<file path="src/rtl/mem_arb.sv">
// Single-port RAM arbiter: data requester has priority, fetch is protected by a
// starvation counter; read data is returned with a strobe aligned to the RAM output.
module mem_arb #(
    parameter int A      = 8,
    parameter int D      = 16,
    parameter int STARVE = 4
) (
    input  logic         clk,
    input  logic         rst,
    input  logic         i_req,
    input  logic [A-1:0] i_addr,
    output logic         i_gnt,
    output logic         i_rvalid,
    output logic [D-1:0] i_rdata,
    input  logic         d_req,
    input  logic         d_we,
    input  logic [A-1:0] d_addr,
    input  logic [D-1:0] d_wdata,
    output logic         d_gnt,
    output logic         d_rvalid,
    output logic [D-1:0] d_rdata,
    output logic         m_we,
    output logic [A-1:0] m_ad,
    output logic [D-1:0] m_idat,
    input  logic [D-1:0] m_dat
);

    localparam logic [3:0] SLIM = 4'(STARVE);

    logic [3:0] scnt;
    logic       i_rv_q;
    logic       d_rv_q;

    always_comb begin
        d_gnt = 1'b0;
        i_gnt = 1'b0;
        if (!rst) begin
            if (d_req && !(i_req && scnt == SLIM)) begin
                d_gnt = 1'b1;
            end else if (i_req) begin
                i_gnt = 1'b1;
            end
        end
    end

    always_comb begin
        m_we   = 1'b0;
        m_ad   = '0;
        m_idat = '0;
        if (d_gnt) begin
            m_we   = d_we;
            m_ad   = d_addr;
            m_idat = d_wdata;
        end else if (i_gnt) begin
            m_ad = i_addr;
        end
    end

    always_ff @(posedge clk) begin
        if (rst) begin
            scnt   <= '0;
            i_rv_q <= 1'b0;
            d_rv_q <= 1'b0;
        end else begin
            i_rv_q <= i_gnt;
            d_rv_q <= d_gnt && !d_we;
            if (!i_req || i_gnt) begin
                scnt <= '0;
            end else if (d_gnt) begin
                scnt <= scnt + 4'd1;
            end
        end
    end

    // Masking with rst kills a read granted just before reset rose, within the same cycle.
    assign i_rvalid = i_rv_q & ~rst;
    assign d_rvalid = d_rv_q & ~rst;
    assign i_rdata  = m_dat;
    assign d_rdata  = m_dat;

endmodule
</file>
<file path="config.mk">
export PLATFORM = asap7
export DESIGN_NAME = mem_arb
export DESIGN_NICKNAME = d
export VERILOG_FILES = /design/src/rtl/mem_arb.sv
export SDC_FILE = /design/constraint.sdc
export NUM_CORES = 1
export LEC_CHECK = 0
export BUFFER_PORTS_ARGS = -buffer_cell BUFx4_ASAP7_75t_R
export CAP_MARGIN = 20
export CORE_MARGIN = 0.5
export CORE_UTILIZATION = 37
export CORNER = TC
export CTS_CLUSTER_DIAMETER = 15
export DETAILED_ROUTE_END_ITERATION = 12
export PLACE_DENSITY = 0.92
export SYNTH_ARGS = -nofsm -noshare
export SYNTH_HDL_FRONTEND = slang
export SYNTH_SLANG_ARGS = --single-unit
</file>
<file path="constraint.sdc">
# times in ps, capacitances in fF
create_clock -name clk -period 630 [get_ports clk]
set_input_delay 63 -clock clk [delete_from_list [all_inputs] [get_ports clk]]
set_output_delay 63 -clock clk [all_outputs]
set_load 2 [all_outputs]
</file>
==> results of run 1 <==
==> worst register-to-register path, delay by kind of cell, from the launching register on <==
family / cells / stage delay, ps
simple gates: 4 / 209
flops: 1 / 71
==> registers in the layout (all words and copies together), names as in the netlist <==
signal	count
d_rv_q	1
scnt	4
i_rv_q	1
==> cells in the mapped netlist <==
cell	count	area [um^2]
OAI21x1	1	0.117
XNOR2x2	1	0.160
AND2x2	13	1.14
OR3x1	1	0.0875
DFFHQNx1	6	1.75
BUFx12f	1	0.262
NOR2x1	2	0.175
AND2x4	9	1.31
BUFx2	35	2.55
INVx1	6	0.262
AO31x2	1	0.233
BUFx6f	1	0.146
OR4x1	1	0.102
XOR2x2	1	0.160
BUFx3	1	0.0875
NAND2x1	2	0.175
OA21x2	8	0.816
AND4x1	1	0.102
AND3x1	20	1.75
==> layer usage <==
layer | GRT usage | routed length [um] | vias to the layer above
M1 | - | - | 385
M2 | 0.140 | 76 | 424
M3 | 0.135 | 106 | 93
M4 | 0.0361 | 38 | 61
M5 | 0.0453 | 23 | 18
M6 | 0.0145 | 3 | 0
M7 | 0 | 0 | -
==> per-stage QoR <==
step	utilization	cells	cell area, um^2
5_1_grt	0.555	181	16.4
4_1_cts	0.555	181	16.4
3_3_place_gp	0.548	178	16.1
6_report	0.555	181	16.4
2_1_floorplan	-	111	11.4
3_5_place_dp	0.548	178	16.1
==> power breakdown <==
| part | switching [uW] | leakage (uW) | total [uW] | internal [uW] |
|---|---|---|---|---|
| Combinational | 6.34 | 0.0166 | 18.9 | 12.5 |
| Sequential | 0.242 | 0.00133 | 11.9 | 11.6 |
| Clock | 3.62 | 0.000205 | 8.43 | 4.81 |
==> worst min-delay path by stage <==
stage | slack [ps] | to | cells after the start | start
6_report | 60 | d_rv_q | 3 | d_we
3_5_place_dp | 76 | scnt[2] | 2 | scnt[2]
4_1_cts | 60 | d_rv_q | 3 | d_we
5_1_grt | 59 | d_rv_q | 3 | d_we
2_1_floorplan | 70 | scnt[2] | 2 | scnt[2]
3_3_place_gp | 72 | scnt[2] | 2 | scnt[2]
==> cells by family (layout without fill, tap and decap cells) <==
group,Yosys count,count (layout)
buffers and inverters,44,74
and+or+nand+nor,49,49
xor gates and xnor gates,2,2
AOI/OAI and AO/OA,10,10
DFF,6,6
==> final cells by class <==
type / instances / area (um^2) / share of cell area
repair buffers: 65 / 6.63 / 0.406
multi-input cells: 61 / 6.33 / 0.387
flip-flops and latches: 6 / 1.75 / 0.107
well taps: 40 / 1.17 / 0.0713
inverters: 6 / 0.262 / 0.0160
clock buffers: 3 / 0.219 / 0.0134
==> flow_metrics.env, run 1 <==
export IMPL_io_buffers=65
export IMPL_ant_nets=0
export IMPL_critPathTopFamily="simple AND/OR/NAND/NOR gates"
export IMPL_syn2layout_area_growth_pct=43.7
export IMPL_synth_avg_cell_area_um2=0.103
export IMPL_dieHeight_um=6.55
export IMPL_setup_viol=0
export IMPL_cpMaxStageDelayCell="AND3x1"
export IMPL_synth_cell_types=19
export IMPL_post_route_period_util=0.640
export IMPL_clk_latency_ps=35
export IMPL_yosys_area_share_simple=0.425
export IMPL_gp_congestion=0.500
export IMPL_end_kind="primary output"
export IMPL_syn_nets=164
export IMPL_path_clk_slew_ps=12
export IMPL_grt_pass1_wl_um=407
export IMPL_status="complete, no violations"
export IMPL_syn_instance_count=111
export IMPL_peakVddDrop_v=0.00113
export IMPL_fp_row_count=20
export IMPL_p_per_area_nw_per_um2=2400
export IMPL_cp_depth=5
export IMPL_startpoint="scnt[1]"
export IMPL_start_util=0.387
export IMPL_hold_buffers=0
export IMPL_cap_violations=0
export IMPL_grt_ovfl_total=0
export IMPL_finalHoldViolations=0
export IMPL_r2r_slack_ps=338
export IMPL_grt_pass1_vias=1002
export IMPL_die_area_um2=42.9
export IMPL_crit_buf_inv=1
export IMPL_synth_xor_area_frac=0.0282
export IMPL_p_leak_uw=0.0182
export IMPL_maxSlewHeadroom=0.535
export IMPL_drt_pass1_iter_count=2
export IMPL_first_iter_violations=30
export IMPL_grt_use_total=0.0737
export IMPL_worst_slack_ps=227
export IMPL_rr_worst_depth=4
export IMPL_cts_setup_buffers=0
export IMPL_ys_ff_latch=6
export IMPL_routed_wl_um=248
export IMPL_synth_comb_area_leader="simple AND/OR/NAND/NOR gates"
export IMPL_crit_end="m_we"
export IMPL_startpoint_type="register"
export IMPL_cts_tree="done"
export IMPL_clkSinkCount=6
export IMPL_io_pins=114
export IMPL_vias=981
export IMPL_timing_critical_path_arrival_ps=340
export IMPL_worstPathRequired_ps=567
export IMPL_rsz0062_at_grt="no"
export IMPL_fin_nets=196
export IMPL_fin_skew_ps=1.49
export IMPL_avgViaCountPerCell=5.42
export IMPL_yosys_warnings=1
export IMPL_post_place_ws_ps=245
export IMPL_synth_seq_area_share=0.154
export IMPL_final_common_cell="BUFx4"
export IMPL_numCtsBuffers=3
export IMPL_min_path_type="primary input to register"
export IMPL_cp_max_fo=19
export IMPL_fp_coreArea_um2=29.5
export IMPL_fin_tns_setup_ps=0
export IMPL_cts_buffer_depth=2
export IMPL_drive_gt1_frac=0.716
export IMPL_cp_cell_sequence="NAND2x1 -> OR4x1 -> AND3x1 -> AND2x2 -> BUFx4"
export IMPL_cts_resized=0
export IMPL_cp_slowest_stage_delay_ps=94
export IMPL_synth_area_um2=11.4
export IMPL_route_detailed_drc=0
export IMPL_hpwl_um=221
export IMPL_setup_worst_path_class="register to primary output"
export IMPL_die_w_um=6.55
export IMPL_synth_compound_gate_area_share=0.102
export IMPL_drv_slew=0
export IMPL_min_period_ps=403
export IMPL_avgRoutedWirePerCell_um=1.37
export IMPL_fillers=180
export IMPL_layout_common_cells="BUFx4 (65), AND3x1 (20), AND2x2 (13)"
export IMPL_antenna_cells=0
export IMPL_max_freq_ghz=2.48
export IMPL_root_buffer="BUFx2"
export IMPL_grt_start_max_net_pins=20
export IMPL_synth_adder_area_share=0
export IMPL_timing_hold_ws_ps=60.3
export IMPL_r2r_start="scnt[1]"
export IMPL_worstMarginPinSlew_ps=149
export IMPL_h_tree_depth=1
export IMPL_power_uw=39.2
export IMPL_r2r_end="d_rv_q"
(Power assumes the default switching activity.)
==> inputs of run 2 (changes only) <==
- CORE_UTILIZATION: 37 -> 34
- PLACE_DENSITY: 0.92 -> 0.86
- clock period: 630 -> 390 ps (I/O delays scaled with it)
==> run 2 against run 1 <==
  * Core utilization fell by 4.7 points
  * Final cell count rose by 1.7%
  * Sequential power increased by 61%
  * Sequential cell count did not move
  * Sequential share of layout area decreased by 0.094 points
  * Register-to-register slack got worse by 210 ps
  * Clock power rose by 61%
  * Worst hold slack got worse by 24 ps
  * Via count decreased by 0.10%
  * Final area grew 0.89%
  * Die area increased by 7.5%
  * First-iteration DRC count stayed put
  * Highest routed layer unchanged
==> flow_metrics.env, run 2 (synthesized netlist as in run 1, its figures left out) <==
export IMPL_maxSlewHeadroom=0.536
export IMPL_utilization=0.509
export IMPL_holdPathStages=3
export IMPL_vias=980
export IMPL_startpoint_type="register"
export IMPL_cpMaxStageDelayCell="AND3x1"
export IMPL_cap_violations=0
export IMPL_path_clk_slew_ps=12
export IMPL_h_tree_depth=1
export IMPL_status="complete, no violations"
export IMPL_antenna_cells=0
export IMPL_syn2layout_area_growth_pct=44.9
export IMPL_largest_registers="scnt: 4 flops, d_rv_q: 1 flops, i_rv_q: 1 flops"
export IMPL_drv_slew=0
export IMPL_hold_buffers=0
export IMPL_worstMarginPinSlew_ps=148
export IMPL_end_kind="primary output"
export IMPL_final_area_um2=16.5
export IMPL_avgRoutedWirePerCell_um=1.30
export IMPL_final_common_cell="BUFx4"
export IMPL_setup_worst_path_class="register to primary output"
export IMPL_gp_congestion=0.470
export IMPL_first_iter_violations=30
export IMPL_clkSinkCount=6
export IMPL_post_place_ws_ps=81.7
export IMPL_largest_register_ffs=4
export IMPL_min_period_ps=347
export IMPL_wl_m4_um=41
export IMPL_io_pins=114
export IMPL_worst_slack_ps=42.6
export IMPL_die_w_um=6.79
export IMPL_grt_start_max_net_pins=20
export IMPL_rr_worst_depth=4
export IMPL_clk_latency_ps=35
export IMPL_root_buffer="BUFx2"
export IMPL_post_route_period_util=0.891
export IMPL_cp_max_fo=19
export IMPL_critPathTopFamily="simple AND/OR/NAND/NOR gates"
export IMPL_peakVddDrop_v=0.00203
export IMPL_cts_tree="done"
export IMPL_hpwl_um=206
export IMPL_rsz0062_at_grt="no"
export IMPL_p_per_area_nw_per_um2=3830
export IMPL_crit_buf_inv=1
export IMPL_setup_viol=0
export IMPL_timing_critical_path_arrival_ps=308
export IMPL_avgViaCountPerCell=5.33
export IMPL_grt_use_total=0.0657
export IMPL_cts_resized=0
export IMPL_routed_wl_um=239
export IMPL_hold_path_startpoint="d_we"
export IMPL_cp_cell_sequence="NAND2x1 -> OR4x1 -> AND3x1 -> AND2x2 -> BUFx4"
export IMPL_cts_buffer_depth=2
export IMPL_fin_skew_ps=1.52
export IMPL_drt_pass1_iter_count=2
export IMPL_r2r_end="d_rv_q"
export IMPL_numCtsBuffers=3
export IMPL_grt_ovfl_total=0
export IMPL_regMostFlops="scnt"
export IMPL_r2r_start="scnt[1]"
export IMPL_route_detailed_drc=0
export IMPL_wl_m3_um=97
export IMPL_dp_cells=181
export IMPL_p_leak_uw=0.0184
export IMPL_layout_common_cells="BUFx4 (65), AND3x1 (20), AND2x2 (13)"
export IMPL_grt_pass1_vias=922
export IMPL_cts_setup_buffers=0
export IMPL_start_util=0.351
export IMPL_io_buffers=65
export IMPL_fin_tns_setup_ps=0
export IMPL_min_path_type="primary input to register"
export IMPL_r2r_slack_ps=132
export IMPL_wl_m2_um=75
export IMPL_cp_slowest_stage_delay_ps=86
export IMPL_grt_pass1_wl_um=366
export IMPL_finalHoldViolations=0
export IMPL_max_freq_ghz=2.88
export IMPL_fp_coreArea_um2=32.5
export IMPL_final_instance_count_excl_fill=184
export IMPL_ant_nets=0
export IMPL_drive_gt1_frac=0.718
export IMPL_die_area_um2=46.1
export IMPL_dieHeight_um=6.79
export IMPL_fin_nets=197
export IMPL_min_delay_worst_endpoint="d_rv_q"
export IMPL_placed_area_um2=16.3
export IMPL_worstPathRequired_ps=351
export IMPL_fp_row_count=21
-- run 2: cell types whose count changed in the layout (fill, tap and decap cells not counted) --
cell,change
BUFx3,+1
-- run 2: worst max-delay path by stage --
stage | startpoint | end | depth (start not counted)
global route | scnt[1] | m_idat[0] | 5
global placement | rst | m_we | 5
floorplan | scnt[1] | m_idat[10] | 6
CTS | scnt[1] | m_idat[0] | 5
detailed placement | scnt[1] | m_idat[0] | 5
finish | scnt[1] | m_idat[0] | 5
-- run 2: final cells by class --
type	instances	area [um^2]
fillers	168	16.0
repair buffers	66	6.72
multi-input cells	61	6.33
flip-flops and latches	6	1.75
well taps	42	1.22
inverters	6	0.262
clock buffers	3	0.219
-- run 2: per-stage QoR --
| step | hold WS, ps | power, uW |
|---|---|---|
| after floorplan | 50.3 | 42.5 |
| after global placement | 71.8 | 49.8 |
| after detailed placement | 74.4 | 50.2 |
| after CTS | 35.3 | 63.8 |
| after global routing | 35.3 | 65.2 |
| final | 35.9 | 63.2 |
-- run 2: per-layer routing --
layer  global-route usage  up-vias  share of wire
M1                      -      387              -
M2                  0.127      425           0.31
M3                  0.115       86           0.41
M4                 0.0415       70           0.17
M5                 0.0370       12          0.092
M6                 0.0108        0         0.0084
M7                      0        -              0
-- run 2: worst reg2reg max path, stage delays in order (launching register included) --
cell	delay [ps]
DFFHQNx1	70
NAND2x1	23
OR4x1	25
AND3x1	86
AND2x2	43
-- run 2: power by group --
part           internal [uW]  switching [uW]  leakage, uW  total, uW
clock network           7.77            5.87     0.000205       13.6
registers               18.8           0.392      0.00133       19.2
logic                   20.2            10.1       0.0168       30.3
total                   46.8            16.3       0.0184       63.2
==> inputs of run 3 (changes only) <==
- CORE_MARGIN: 0.5 -> not set
==> run 3 against run 2 <==
  * Combinational power about the same
  * First-iteration DRC count decreased by 3.3%
  * Count of clock-buffer cells in the layout unchanged
  * Sequential power is essentially flat
  * Clock skew about the same
  * Sequential cell count unchanged
  * Critical endpoint is now m_idat[12]
  * Largest power group unchanged
==> flow_metrics.env, run 3 (synthesized netlist as in run 1, its figures left out) <==
export IMPL_status="complete, no violations"
export IMPL_rsz0062_at_grt="no"
export IMPL_cpMaxStageDelayCell="AND3x1"
export IMPL_largest_register_ffs=4
export IMPL_max_freq_ghz=2.87
export IMPL_grt_use_total=0.0571
export IMPL_wl_m4_um=43
export IMPL_p_per_area_nw_per_um2=3850
export IMPL_route_detailed_drc=0
export IMPL_grt_start_max_net_pins=20
export IMPL_end_kind="primary output"
export IMPL_fin_skew_ps=1.50
export IMPL_utilization=0.509
export IMPL_dieHeight_um=7.79
export IMPL_rr_worst_depth=4
export IMPL_cts_buffer_depth=2
export IMPL_start_util=0.351
export IMPL_largest_registers="scnt: 4 flops, d_rv_q: 1 flops, i_rv_q: 1 flops"
export IMPL_min_period_ps=349
export IMPL_drive_gt1_frac=0.718
export IMPL_grt_pass1_vias=1038
export IMPL_io_buffers=65
export IMPL_setup_worst_path_class="register to primary output"
export IMPL_first_iter_violations=29
export IMPL_numCtsBuffers=3
export IMPL_routed_wl_um=288
export IMPL_drt_pass1_iter_count=2
export IMPL_cts_tree="done"
export IMPL_setup_viol=0
export IMPL_peakVddDrop_v=0.00248
export IMPL_drv_slew=0
export IMPL_syn2layout_area_growth_pct=44.9
export IMPL_fp_coreArea_um2=32.5
export IMPL_path_clk_slew_ps=12
export IMPL_holdPathStages=3
export IMPL_fp_row_count=21
export IMPL_post_route_period_util=0.894
export IMPL_die_area_um2=60.6
export IMPL_startpoint="scnt[1]"
export IMPL_cp_max_fo=19
export IMPL_top_layer="M6"
export IMPL_grt_ovfl_total=0
export IMPL_cap_violations=0
export IMPL_cts_resized=0
export IMPL_regMostFlops="scnt"
export IMPL_cp_depth=5
export IMPL_crit_buf_inv=1
export IMPL_antenna_cells=0
export IMPL_fin_nets=197
export IMPL_hold_path_startpoint="d_we"
export IMPL_ant_nets=0
export IMPL_vias=1005
export IMPL_avgViaCountPerCell=5.46
export IMPL_timing_critical_path_arrival_ps=310
export IMPL_layout_common_cells="BUFx4 (65), AND3x1 (20), AND2x2 (13)"
export IMPL_finalHoldViolations=0
export IMPL_root_buffer="BUFx2"
export IMPL_hold_buffers=0
export IMPL_wl_m3_um=115
export IMPL_h_tree_depth=1
export IMPL_cts_setup_buffers=0
export IMPL_startpoint_type="register"
export IMPL_cp_cell_sequence="NAND2x1 -> OR4x1 -> AND3x1 -> AND2x2 -> BUFx4"
export IMPL_critPathTopFamily="simple AND/OR/NAND/NOR gates"
export IMPL_worstPathRequired_ps=351
export IMPL_fin_tns_setup_ps=0
export IMPL_final_common_cell="BUFx4"
export IMPL_avgRoutedWirePerCell_um=1.57
export IMPL_clkSinkCount=6
export IMPL_worstMarginPinSlew_ps=150
export IMPL_hpwl_um=254
export IMPL_clk_latency_ps=35
export IMPL_r2r_start="scnt[1]"
export IMPL_maxSlewHeadroom=0.533
export IMPL_min_path_type="primary input to register"
export IMPL_p_leak_uw=0.0184
export IMPL_timing_hold_ws_ps=35.5
export IMPL_die_w_um=7.79
export IMPL_cp_slowest_stage_delay_ps=85
export IMPL_grt_pass1_wl_um=439
export IMPL_gp_congestion=0.515
export IMPL_io_pins=114
export IMPL_wl_m2_um=95
export IMPL_power_uw=63.6
## run 3: metrics by stage
| stage | setup WS, ps | cells | area [um^2] |
|---|---|---|---|
| floorplan | 148 | 111 | 11.4 |
| global placement | 86.5 | 181 | 16.3 |
| detailed placement | 82.0 | 181 | 16.3 |
| CTS | 41.9 | 184 | 16.5 |
| global route | 32.1 | 184 | 16.5 |
| finish | 41.3 | 184 | 16.5 |
## run 3: tightest hold or removal path, cell delays in order
cell    delay, ps
BUFx4          20
INVx1           6
AND2x2         18
## run 3: cell type report
class	count	area, um^2
clock buffer	3	0.219
tap	42	1.22
inverter	6	0.262
multi-input combinational	61	6.33
fill	164	16.0
timing repair buffer	66	6.72
sequential	6	1.75
## run 3: path summary, 6_finish.rpt
check	to	slack, ps
max reg2reg	d_rv_q	130
min reg2reg	scnt[2]	74
max	m_idat[12]	41
min	d_rv_q	36
## run 3: routing by layer
layer | global-route usage | vias up
M7 | 0 | -
M6 | 0.00750 | 0
M5 | 0.0320 | 20
M4 | 0.0399 | 62
M3 | 0.102 | 80
M2 | 0.107 | 456
M1 | - | 387
## run 3: power breakdown
group | internal, uW | total [uW] | switching, uW
Sequential | 18.8 | 19.2 | 0.390
Clock | 7.78 | 13.8 | 6.04
Combinational | 20.3 | 30.5 | 10.3
Total | 46.8 | 63.6 | 16.7
